[src/rtl/mc_pkg.sv]
// rtl/mc_pkg.sv - shared types and encodings for the multicycle control FSM
package mc_pkg;

  typedef enum logic [3:0] {
    FETCH, DECODE, MEMADR, MEMRD, MEMWB, MEMWR,
    EXEC_R, ALUWB, EXEC_I, IWB, BRANCH, JUMP, HALT
  } state_e;

  localparam logic [3:0] OP_RTYPE = 4'h0;
  localparam logic [3:0] OP_ADDI  = 4'h1;
  localparam logic [3:0] OP_LW    = 4'h2;
  localparam logic [3:0] OP_SW    = 4'h3;
  localparam logic [3:0] OP_BEQ   = 4'h4;
  localparam logic [3:0] OP_J     = 4'h5;

  localparam logic [1:0] SRCB_B       = 2'b00;
  localparam logic [1:0] SRCB_FOUR    = 2'b01;
  localparam logic [1:0] SRCB_IMM     = 2'b10;
  localparam logic [1:0] SRCB_IMM_SH2 = 2'b11;

  localparam logic [1:0] PCSRC_ALU    = 2'b00;
  localparam logic [1:0] PCSRC_ALUOUT = 2'b01;
  localparam logic [1:0] PCSRC_JUMP   = 2'b10;

  localparam logic [3:0] ALU_ADD = 4'h0;
  localparam logic [3:0] ALU_SUB = 4'h1;
  localparam logic [3:0] ALU_AND = 4'h2;
  localparam logic [3:0] ALU_OR  = 4'h3;
  localparam logic [3:0] ALU_XOR = 4'h4;
  localparam logic [3:0] ALU_SLT = 4'h5;

  localparam logic [3:0] FN_ADD = 4'h0;
  localparam logic [3:0] FN_SUB = 4'h1;
  localparam logic [3:0] FN_AND = 4'h2;
  localparam logic [3:0] FN_OR  = 4'h3;
  localparam logic [3:0] FN_XOR = 4'h4;
  localparam logic [3:0] FN_SLT = 4'h5;

  typedef enum logic [1:0] {
    ALUOP_ADD, ALUOP_SUB, ALUOP_FUNCT
  } aluop_e;

endpackage

[src/rtl/mc_aludec.sv]
// rtl/mc_aludec.sv - ALU operation decode from FSM aluop and R-type funct
module mc_aludec
  import mc_pkg::*;
(
  input  aluop_e      aluop_i,
  input  logic [3:0]  funct_i,
  output logic [3:0]  alucontrol_o
);

  always_comb begin
    alucontrol_o = ALU_ADD;
    case (aluop_i)
      ALUOP_SUB: alucontrol_o = ALU_SUB;
      ALUOP_FUNCT: begin
        case (funct_i)
          FN_ADD:  alucontrol_o = ALU_ADD;
          FN_SUB:  alucontrol_o = ALU_SUB;
          FN_AND:  alucontrol_o = ALU_AND;
          FN_OR:   alucontrol_o = ALU_OR;
          FN_XOR:  alucontrol_o = ALU_XOR;
          FN_SLT:  alucontrol_o = ALU_SLT;
          default: alucontrol_o = ALU_ADD;
        endcase
      end
      default: alucontrol_o = ALU_ADD;
    endcase
  end

endmodule

[src/rtl/mc_controller.sv]
// rtl/mc_controller.sv - multicycle CPU control FSM with memory wait timeout
module mc_controller
  import mc_pkg::*;
#(
  parameter int n        = 32,
  parameter int WAIT_MAX = 15
) (
  input  logic        clk_i,
  input  logic        reset_i,
  input  logic [3:0]  op_i,
  input  logic [3:0]  funct_i,
  input  logic        zero_i,
  input  logic        mem_ready_i,
  output logic        pcwrite_o,
  output logic        irwrite_o,
  output logic        iord_o,
  output logic        memread_o,
  output logic        memwrite_o,
  output logic        memtoreg_o,
  output logic        regdst_o,
  output logic        regwrite_o,
  output logic        alusrca_o,
  output logic [1:0]  alusrcb_o,
  output logic [1:0]  pcsrc_o,
  output logic [3:0]  alucontrol_o,
  output logic        halted_o,
  output logic        bus_err_o
);

  localparam int CW = $clog2(WAIT_MAX + 1);
  // PC steps one 32-bit word through the const-4 leg; no wider leg exists
  localparam logic [1:0] SRCB_PC_INC = (n == 32) ? SRCB_FOUR : SRCB_FOUR;

  state_e          state_q, state_d;
  logic [CW-1:0]   wait_q, wait_d;
  logic            bus_err_q, bus_err_d;
  logic            waiting, timeout;
  aluop_e          aluop;

  assign waiting = (state_q == FETCH || state_q == MEMRD || state_q == MEMWR) && !mem_ready_i;
  assign timeout = waiting && (wait_q == CW'(WAIT_MAX));

  always_ff @(posedge clk_i) begin
    if (reset_i) begin
      state_q   <= FETCH;
      wait_q    <= '0;
      bus_err_q <= 1'b0;
    end else begin
      state_q   <= state_d;
      wait_q    <= wait_d;
      bus_err_q <= bus_err_d;
    end
  end

  always_comb begin
    state_d   = state_q;
    bus_err_d = bus_err_q | timeout;
    wait_d    = '0;
    if (waiting) wait_d = (wait_q == CW'(WAIT_MAX)) ? wait_q : wait_q + CW'(1);
    if (timeout) begin
      state_d = HALT;
    end else begin
      case (state_q)
        FETCH:  if (mem_ready_i) state_d = DECODE;
        DECODE: begin
          case (op_i)
            OP_RTYPE:      state_d = EXEC_R;
            OP_ADDI:       state_d = EXEC_I;
            OP_LW, OP_SW:  state_d = MEMADR;
            OP_BEQ:        state_d = BRANCH;
            OP_J:          state_d = JUMP;
            default:       state_d = HALT;
          endcase
        end
        MEMADR: state_d = (op_i == OP_LW) ? MEMRD : MEMWR;
        MEMRD:  if (mem_ready_i) state_d = MEMWB;
        MEMWR:  if (mem_ready_i) state_d = FETCH;
        EXEC_R: state_d = ALUWB;
        EXEC_I: state_d = IWB;
        MEMWB, ALUWB, IWB, BRANCH, JUMP: state_d = FETCH;
        default: state_d = HALT;
      endcase
    end
  end

  always_comb begin
    pcwrite_o  = 1'b0;
    irwrite_o  = 1'b0;
    iord_o     = 1'b0;
    memread_o  = 1'b0;
    memwrite_o = 1'b0;
    memtoreg_o = 1'b0;
    regdst_o   = 1'b0;
    regwrite_o = 1'b0;
    alusrca_o  = 1'b0;
    alusrcb_o  = SRCB_B;
    pcsrc_o    = PCSRC_ALU;
    aluop      = ALUOP_ADD;
    halted_o   = 1'b0;
    if (!reset_i) begin
      case (state_q)
        FETCH: begin
          memread_o = !timeout;
          alusrcb_o = SRCB_PC_INC;
          irwrite_o = mem_ready_i;
          pcwrite_o = mem_ready_i;
        end
        DECODE: alusrcb_o = SRCB_IMM_SH2;
        MEMADR: begin
          alusrca_o = 1'b1;
          alusrcb_o = SRCB_IMM;
        end
        MEMRD: begin
          memread_o = !timeout;
          iord_o    = 1'b1;
        end
        MEMWB: begin
          regwrite_o = 1'b1;
          memtoreg_o = 1'b1;
        end
        MEMWR: begin
          memwrite_o = !timeout;
          iord_o     = 1'b1;
        end
        EXEC_R: begin
          alusrca_o = 1'b1;
          aluop     = ALUOP_FUNCT;
        end
        ALUWB: begin
          regwrite_o = 1'b1;
          regdst_o   = 1'b1;
        end
        EXEC_I: begin
          alusrca_o = 1'b1;
          alusrcb_o = SRCB_IMM;
        end
        IWB:    regwrite_o = 1'b1;
        BRANCH: begin
          alusrca_o = 1'b1;
          aluop     = ALUOP_SUB;
          pcsrc_o   = PCSRC_ALUOUT;
          pcwrite_o = zero_i;
        end
        JUMP: begin
          pcsrc_o   = PCSRC_JUMP;
          pcwrite_o = 1'b1;
        end
        default: halted_o = 1'b1;
      endcase
    end
  end

  assign bus_err_o = bus_err_q && !reset_i;

  mc_aludec u_aludec (
    .aluop_i      (aluop),
    .funct_i      (funct_i),
    .alucontrol_o (alucontrol_o)
  );

endmodule

[config.mk]
export PLATFORM = asap7
export DESIGN_NAME = mc_controller
export DESIGN_NICKNAME = d
export VERILOG_FILES = /design/src/rtl/mc_pkg.sv /design/src/rtl/mc_aludec.sv /design/src/rtl/mc_controller.sv
export SDC_FILE = /design/constraint.sdc
export NUM_CORES = 1
export LEC_CHECK = 0
export ABC_CLOCK_PERIOD_IN_PS = 990
export BUFFER_PORTS_ARGS = -buffer_cell BUFx2_ASAP7_75t_R
export CORE_MARGIN = 1
export CORE_UTILIZATION = 55
export CORNER = WC
export CTS_CLUSTER_SIZE = 12
export DETAILED_ROUTE_END_ITERATION = 16
export PLACE_DENSITY = 0.85
export REMOVE_ABC_BUFFERS = 1
export SYNTH_ARGS = -nofsm -noshare
export SYNTH_HDL_FRONTEND = slang
export SYNTH_SLANG_ARGS = --single-unit
[constraint.sdc]
# times in ps, capacitances in fF
create_clock -name clk_i -period 990 [get_ports clk_i]
set_input_delay 198 -clock clk_i [delete_from_list [all_inputs] [get_ports clk_i]]
set_output_delay 198 -clock clk_i [all_outputs]
set_load 5 [all_outputs]
==> out/results.txt, run 1 <==
Clock buffer depth: 2
Crit. End Element: output pin
Net Sw Power: 0.0301 mW
Starting Density: 56.9%
Root Buffer: BUFx2
Gr usage total: 7.18%
Global-route wire length before repair: 408 um
Violation count after the first detailed-route iteration: 15
Sw Ratio: 44.6%
Register area share after synthesis: 21.4%
Most common cell after layout, fill and taps aside: BUFx2
Placement Cell Area: 14.5 sq um
Final min period: 741 ps
Hold crit path type: register to register
YS warnings: 1
Vias/cell: 6.13
Fillers: 119
Design area: 14.8 sq um
Sink Count: 9
Outcome: complete, no violations
TritonCTS clock tree: done
Postcts setup bufs: 0
CTS hold repair buffers: 0
WS Path Type: register to output pin
Most frequent cells in the layout: BUFx2 (33), INVx1 (15), AND3x1 (14)
Critical path launch point type: register
Syn_area_per_cell: 0.107 sq um
DRC: 0
Post-CTS Resized: 0
R2R cell count: 5
Worst Hold Depth: 1
Die H: 6.72 um
Antenna-violating nets left: 0
H-tree depth: 1
Tcrit/Tclk final: 74.9%
Setup_tns: 0 ps
Drt total wl: 254 um
Core Area: 21.6 sq um
Clock transition at path regs: 26 ps
Vias in the first global route: 1022
Clock Latency Late Sink: 57 ps
Worst-path maximum fanout: 15
Clock network fraction of total power: 8.9%
Fmax achieved: 1350 MHz
Critical Path RT: 792 ps
GRT Residual Overflow: 0
Slew @ Worst Pin: 170 ps
PwrDens: 4550 nW/um^2
Vias: 1048
Comb power frac: 62.3%
Syn Inst Count: 115
Yosys reg bits: 9
Register share of total power: 28.8%
Die area: 45.2 sq um
1st-pass router iterations: 4
Maximum vdd drop: 2.21 mV
Core Rows: 17
Nets: 150
Fin. Hold Viols: 0
Share of cells above drive strength 1: 40.9%
Cell-internal power: 0.0372 mW
Number of port buffers: 29
I/O pins: 31
Pin count of the biggest net entering global routing: 16
Placer Congestion: 0.490
Mapped Area: 12.3 sq um
RSZ-0062 raised after global routing: false
Max-cap violations: 0
DP HPWL: 198 um
Slew HR: 46.8%
Clock skew: 3.65 ps
Layout area overhead: 20.8%
# setup viols final: 0
Die W: 6.72 um
Routed length per placed instance: 1.49 um
# diodes: 0
Leakage power: 185 nW
WP data arrival: 543 ps
CTS buffer count: 3
Distinct cells, synth: 24
Max Slew Vio Count: 0
==> synth_stat cells <==
library cell | instances | area share (%)
AND2x2 | 6 | 4.3
AND3x1 | 14 | 10
AND4x1 | 4 | 3.3
AND5x1 | 4 | 3.8
AO21x1 | 11 | 7.8
AO32x1 | 1 | 0.95
AOI211x1 | 4 | 5.7
AOI21x1 | 1 | 0.95
BUFx2 | 8 | 4.8
BUFx3 | 3 | 2.1
DFFHQNx1 | 9 | 21
INVx1 | 15 | 5.3
INVx2 | 1 | 0.48
NAND2x1 | 3 | 2.1
NOR2x1 | 2 | 1.4
OA211x2 | 5 | 4.8
OA21x2 | 5 | 4.2
OAI21x1 | 2 | 1.9
OR2x2 | 2 | 1.4
OR3x1 | 6 | 4.3
OR4x1 | 3 | 2.5
OR5x1 | 1 | 0.95
TIELOx1 | 1 | 0.36
XOR2x2 | 4 | 5.2
==> final cells by class <==
cell class / count / area (sq um) / area share [%]
multi-input cells: 78 / 8.05 / 54.3
flip-flops and latches: 9 / 2.62 / 17.7
repair buffers: 29 / 2.11 / 14.3
well taps: 34 / 0.991 / 6.69
inverters: 16 / 0.714 / 4.82
clock buffers: 4 / 0.292 / 1.97
tie cells: 1 / 0.0437 / 0.295
==> state kept, by name, summed over array words and instances (netlist names) <==
signal,cells
wait_q,4
state_q,4
bus_err_q,1
==> stage by stage <==
stage               hold slack, ps  setup WS, ps  power [mW]  cells  util, %
floorplan                     86.8           358      0.0534    104        -
global placement              93.7           306      0.0608    167     67.4
detailed placement            92.6           304      0.0616    167     67.4
CTS                           93.6           254      0.0673    171     68.8
global route                  98.1           230      0.0700    171     68.8
finish                        94.5           249      0.0675    171     68.8
==> kinds of logic (layout without fill, tap and decap cells) <==
| group | count (synthesis) | in the layout | synth area share, % |
|---|---|---|---|
| buffers and inverters | 27 | 49 | 12.7 |
| other | 1 | 1 | 0.356 |
| AND/OR/NAND/NOR | 45 | 45 | 34.1 |
| XOR/XNOR | 4 | 4 | 5.23 |
| flip-flops | 9 | 9 | 21.4 |
| AO/OA/AOI/OAI | 29 | 29 | 26.2 |
==> per-layer routing <==
layer	up-vias	wire length (um)	part of all wire (%)	GRT usage (%)
M7	-	0	0	0
M6	0	0	0	0
M5	0	16	6.3	4.18
M4	19	24	9.4	2.24
M3	65	122	48	14.7
M2	516	91	36	13.9
M1	448	-	-	-
==> final timing paths <==
kind                                  from         to  slack, ps
worst min-delay path             wait_q[3]  wait_q[3]         95
worst min register to register   wait_q[3]  wait_q[3]         95
worst max-delay path            state_q[1]  memread_o        249
worst max register to register  state_q[1]  wait_q[2]        524
==> power by group through the flow <==
stage	clock, mW	combinational (mW)	sequential [mW]
after detailed placement	0	0.0419	0.0197
after CTS	0.00599	0.0420	0.0193
after floorplan	0	0.0351	0.0184
after global placement	0	0.0414	0.0195
final	0.00602	0.0420	0.0194
after global routing	0.00633	0.0438	0.0198
==> critical path, cell delays in order, from the launching register on <==
cell and delay (ps):
DFFHQNx1 147, INVx1 76, OR4x1 79, AND2x2 43, OA21x2 42, OA211x2 54
BUFx2 44
(Power assumes the default switching activity.)
==> run 2: changes to the inputs <==
Settings changed: ABC_AREA from default to 1, ABC_CLOCK_PERIOD_IN_PS 990 to 630, CORE_UTILIZATION 55 to 46, PLACE_DENSITY 0.85 to 0.76.
Clock period 990 ps to 630 ps, I/O delays scaled along.
==> run 2 against run 1 <==
Sequential power increased by 30%. Combinational power increased by 43%. Non-clock buffer count increased by 2. Clock skew decreased by 0.15 ps. Sequential cell count unchanged. Cell count increased by 9.4%. Utilization decreased by 9.7 points. Critical path depth increased by 1. Total power increased by 40%.
==> out/results.txt, run 2 <==
DP HPWL: 210 um
Asr flop ratio synth: 0%
Top-area cell type share of the netlist area: 20.6%
DRC: 0
Synth Flop Type: DFFHQNx1
Top Registers: state_q: 4 flops, wait_q: 4 flops, bus_err_q: 1 flops
Number of port buffers: 29
Clock transition at path regs: 26 ps
Die W: 7.26 um
Layout area overhead: 23.5%
Place WS: 116 ps
Max-cap violations: 0
PwrDens: 6030 nW/um^2
Antenna-violating nets left: 0
Critical path launch point type: register
Syn Inst Count: 118
Clock Latency Late Sink: 56 ps
YS warnings: 1
I/O pins: 31
GRT Residual Overflow: 0
Fin. Hold Viols: 0
WP data arrival: 449 ps
Global-route wire length before repair: 389 um
Clock network fraction of total power: 9.9%
Syn_area_per_cell: 0.108 sq um
Post-route setup slack: 55.3 ps
Placement Cell Area: 15.4 sq um
Violation count after the first detailed-route iteration: 13
Design area: 15.7 sq um
RSZ-0062 raised after global routing: false
Vias/cell: 5.34
Clock buffer depth: 2
Slew @ Worst Pin: 145 ps
DRT M2 WL: 83 um
Top post-synthesis cells by count: NOR2x1 (20), INVx1 (16), NAND2x1 (12)
Net Sw Power: 0.0469 mW
Outcome: complete, no violations
# diodes: 0
WS Path Type: register to output pin
Placer Congestion: 0.475
TritonCTS clock tree: done
# setup viols final: 0
Register share of total power: 26.7%
Leakage power: 206 nW
CTS hold repair buffers: 0
Distinct cells, synth: 25
M3 wire len: 110 um
Most common cell after layout, fill and taps aside: BUFx2
Max Slew Vio Count: 0
Final min period: 575 ps
Register area share after synthesis: 20.6%
Clock skew: 3.50 ps
Postcts setup bufs: 0
Routed length per placed instance: 1.26 um
Top cells by area, synth: DFFHQNx1 (21%), NOR2x1 (14%), NAND2x1 (8.3%)
Critical Path RT: 504 ps
Die area: 52.7 sq um
Core Area: 26.6 sq um
Share of cells above drive strength 1: 40.3%
Total power: 0.0946 mW
Die H: 7.26 um
1st-pass router iterations: 2
Tcrit/Tclk final: 91.2%
Worst-path maximum fanout: 8
Slew HR: 54.6%
Starting Density: 47.8%
Core Rows: 19
Pin count of the biggest net entering global routing: 9
Wire length on M4: 26 um
Sw Ratio: 49.5%
Hold crit path type: register to register
Drt total wl: 236 um
Fmax achieved: 1740 MHz
Sink Count: 9
Vias: 998
Finished Core Util: 59.0%
Vias in the first global route: 989
Maximum vdd drop: 2.89 mV
Setup_tns: 0 ps
Most frequent cells in the layout: BUFx2 (35), NOR2x1 (20), INVx1 (16)
Comb power frac: 63.5%
Root Buffer: BUFx2
H-tree depth: 1
Cell-internal power: 0.0475 mW
Cell taking the most area after synthesis: DFFHQNx1
Post-CTS Resized: 0
Nets: 162
Mapped Area: 12.7 sq um
Most frequent cell after synthesis: NOR2x1
Crit. End Element: output pin
CTS buffer count: 3
Yosys reg bits: 9
Gr usage total: 5.65%
## run 2: cell types whose count changed in the layout (fill, tap and decap cells not counted), sizes merged, moves of 5 or more
| cell | previous run | this run |
|---|---|---|
| AND3 | 14 | 7 |
| AO21 | 11 | 5 |
| AOI21 | 1 | 6 |
| NAND2 | 3 | 13 |
| NOR2 | 2 | 21 |
## run 2: kinds of logic after synthesis
| logic type | count (synthesis) | synth area share, % |
|---|---|---|
| simple gates | 55 | 40.1 |
| compound gates | 27 | 23.3 |
| buf+inv | 24 | 13.1 |
| flops | 9 | 20.6 |
| xor+xnor | 2 | 2.52 |
| other cells | 1 | 0.344 |
## run 2: power by group through the flow
stage / sequential [mW] / clock [mW] / combinational, mW
after floorplan: 0.0251 / 0 / 0.0497
after global placement: 0.0255 / 0 / 0.0600
after detailed placement: 0.0257 / 0 / 0.0604
after CTS: 0.0252 / 0.00940 / 0.0605
after global routing: 0.0255 / 0.00991 / 0.0632
final: 0.0252 / 0.00934 / 0.0601
## run 2: layout make-up
class	count	area, sq um
fillers	155	10.9
multi-input cells	84	8.38
flip-flops and latches	9	2.62
repair buffers	31	2.26
well taps	38	1.11
inverters	20	0.991
clock buffers	4	0.292
tie cells	1	0.0437
## run 2: path summary, 6_finish.rpt
path | start | slack (ps) | cells past startpoint | endpoint
max | state_q[2] | 55 | 7 | alusrcb_o[1]
min | bus_err_q | 82 | 1 | bus_err_q
max reg2reg | state_q[2] | 221 | 7 | wait_q[2]
min reg2reg | bus_err_q | 82 | 1 | bus_err_q
## run 2: critical path, cell delays in order, from the launching register on
cell,delay [ps]
DFFHQNx1,134
NAND2x2,57
INVx4,21
NAND2x1,36
INVx1,27
OR3x1,46
AND2x2,30
BUFx2,41
## run 2: metal layers
layer | up-vias | track usage [%] | share of wire [%]
M7 | - | 0 | 0
M6 | 0 | 0 | 0
M5 | 0 | 1.83 | 6.8
M4 | 18 | 2.76 | 11
M3 | 58 | 11.6 | 47
M2 | 488 | 11.3 | 35
M1 | 434 | - | -
## run 2: stage by stage
step | std cells | hold slack, ps
5_1_grt | 187 | 84.9
2_1_floorplan | 114 | 78.5
6_report | 187 | 81.6
3_3_place_gp | 183 | 80.9
3_5_place_dp | 183 | 82.3
4_1_cts | 187 | 81.8
==> run 3: changes to the inputs <==
--- a/config.mk
+++ b/config.mk
@@ -11,3 +11,3 @@
 export CORE_MARGIN = 1
-export CORE_UTILIZATION = 46
+export CORE_UTILIZATION = 45
 export CORNER = WC
@@ -15,3 +15,3 @@
 export DETAILED_ROUTE_END_ITERATION = 16
-export PLACE_DENSITY = 0.76
+export PLACE_DENSITY = 0.75
 export REMOVE_ABC_BUFFERS = 1
==> constraint.sdc (replaced) <==
# times in ps, capacitances in fF
create_clock -name clk_i -period 630 [get_ports clk_i]
set_input_delay 31.5 -clock clk_i [delete_from_list [all_inputs] [get_ports clk_i]]
set_output_delay 31.5 -clock clk_i [all_outputs]
set_load 5 [all_outputs]
==> run 3 against run 2 <==
Combinational power decreased by 1%. Global-route usage grew 0.13 points. Maximum frequency increased by 8.2%. Final area down 0.46%. Register-to-register slack improved by 3 ps. Die area up 1.6%. First-iteration DRC count up 23%. Sequential share of layout area up 0.078 points. Clock skew rose by 0.82 ps. Critical path type unchanged. Critical endpoint is now memwrite_o. Largest power group unchanged.
==> out/results.txt, run 3 (synthesized netlist as in run 2, its figures left out) <==
Outcome: complete, no violations
Routed length per placed instance: 1.22 um
Crit-path cells: NAND2x2 -> INVx4 -> OAI21x1 -> AOI21x1 -> INVx3 -> OAI21x1 -> NOR2x1 -> BUFx2
GRT Residual Overflow: 0
Share of cells above drive strength 1: 39.9%
Critical path launch point: state_q[2]
DP HPWL: 196 um
H-tree depth: 1
Nets: 161
WS Path Type: register to output pin
Fmax achieved: 1880 MHz
CTS buffer count: 3
Die W: 7.32 um
RR Startpoint: state_q[2]
CP max stage delay: 138 ps
Core Area: 26.9 sq um
Maximum vdd drop: 4.09 mV
Top Registers: state_q: 4 flops, wait_q: 4 flops, bus_err_q: 1 flops
Die H: 7.32 um
Starting Density: 47.3%
Sink Count: 9
Non-Filler Instances: 186
Slew @ Worst Pin: 160 ps
Hold crit path type: input port to register
PwrDens: 6010 nW/um^2
Clock buffer depth: 2
Most frequent CP cell: OAI21x1
Design area: 15.6 sq um
RSZ-0062 raised after global routing: false
Clock transition at path regs: 26 ps
TritonCTS clock tree: done
Delay-heaviest family, CP: compound AO/OA/AOI/OAI gates
Multi-input logic area: 8.38 sq um
Most common cell after layout, fill and taps aside: BUFx2
Most frequent cells in the layout: BUFx2 (34), NOR2x1 (20), INVx1 (16)
Post-route setup slack: 98.9 ps
Pin count of the biggest net entering global routing: 15
Worst-path maximum fanout: 8
Layout area overhead: 22.9%
Worst Hold Launch: reset_i
Placement Cell Area: 15.3 sq um
Leakage power: 205 nW
Place WS: 166 ps
Worst Hold Slack: 17.0 ps
Critical Path Slowest Stage Cell: DFFHQNx1
Clock Latency Late Sink: 57 ps
Critical Path RT: 599 ps
Fillers: 170
Final min period: 531 ps
Number of port buffers: 29
Max-cap violations: 0
Vias in the first global route: 1029
DRC: 0
Post-CTS Resized: 0
Gr usage total: 5.78%
Tcrit/Tclk final: 84.3%
Violation count after the first detailed-route iteration: 16
Antenna-violating nets left: 0
Placer Congestion: 0.457
Root Buffer: BUFx2
Buf/Inv on CP: 3
Crit. End Element: output pin
Vias/cell: 5.37
DP Cell Count: 181
Max Slew Vio Count: 0
Drt total wl: 226 um
Vias: 998
I/O pins: 31
1st-pass router iterations: 2
FF/Latch Area: 2.62 sq um
Critical path launch point type: register
Die area: 53.5 sq um
WP data arrival: 500 ps
Core Rows: 19
Clock skew: 4.32 ps
# setup viols final: 0
Slew HR: 50.0%
Setup_tns: 0 ps
Fin. Hold Viols: 0
# diodes: 0
Global-route wire length before repair: 397 um
==> run 3: worst register-to-register path, stage delays in order, from the launching register on <==
cell      delay, ps
DFFHQNx1        138
NOR2x2           46
NAND2x1          43
AOI21x1          62
INVx3            28
OAI21x1          35
AOI21x1          31
==> run 3: per-stage QoR <==
step / total power, mW / utilization (%)
2_1_floorplan: 0.0748 / -
3_3_place_gp: 0.0844 / 56.8
3_5_place_dp: 0.0851 / 56.8
4_1_cts: 0.0945 / 58.2
5_1_grt: 0.0979 / 58.2
6_report: 0.0939 / 58.2
==> run 3: per-layer routing <==
metal / routed length [um] / GRT usage [%]
M6: 0 / 0
M7: 0 / 0
M4: 16 / 2.27
M2: 85 / 11.7
M5: 17 / 3.16
M3: 107 / 11.2
==> run 3: cell type report <==
type,instances,share of cell area (%)
repair buffers,30,14.0
flip-flops and latches,9,16.8
tie cells,1,0.280
well taps,38,7.09
clock buffers,4,1.87
inverters,20,6.34
multi-input cells,84,53.6
==> run 3: final timing paths <==
check	slack [ps]	end	cells after the start
setup / recovery	99	memwrite_o	8
hold / removal	17	bus_err_q	3
setup reg to reg	224	state_q[1]	6
hold reg to reg	82	bus_err_q	1
==> run 3: report_power, final <==
| part | total (mW) | leakage, nW | internal [mW] | switching, mW |
|---|---|---|---|---|
| combinational | 0.0592 | 178 | 0.0234 | 0.0356 |
| sequential | 0.0252 | 23.6 | 0.0187 | 0.00647 |
| clock | 0.00951 | 3.77 | 0.00498 | 0.00452 |
==> run 3: timing repair <==
item,4_1_cts,5_1_grt
setup endpoints to repair,0,0
setup buffers,0,0
endpoints found under the hold margin,2,0
hold buffers,1,0
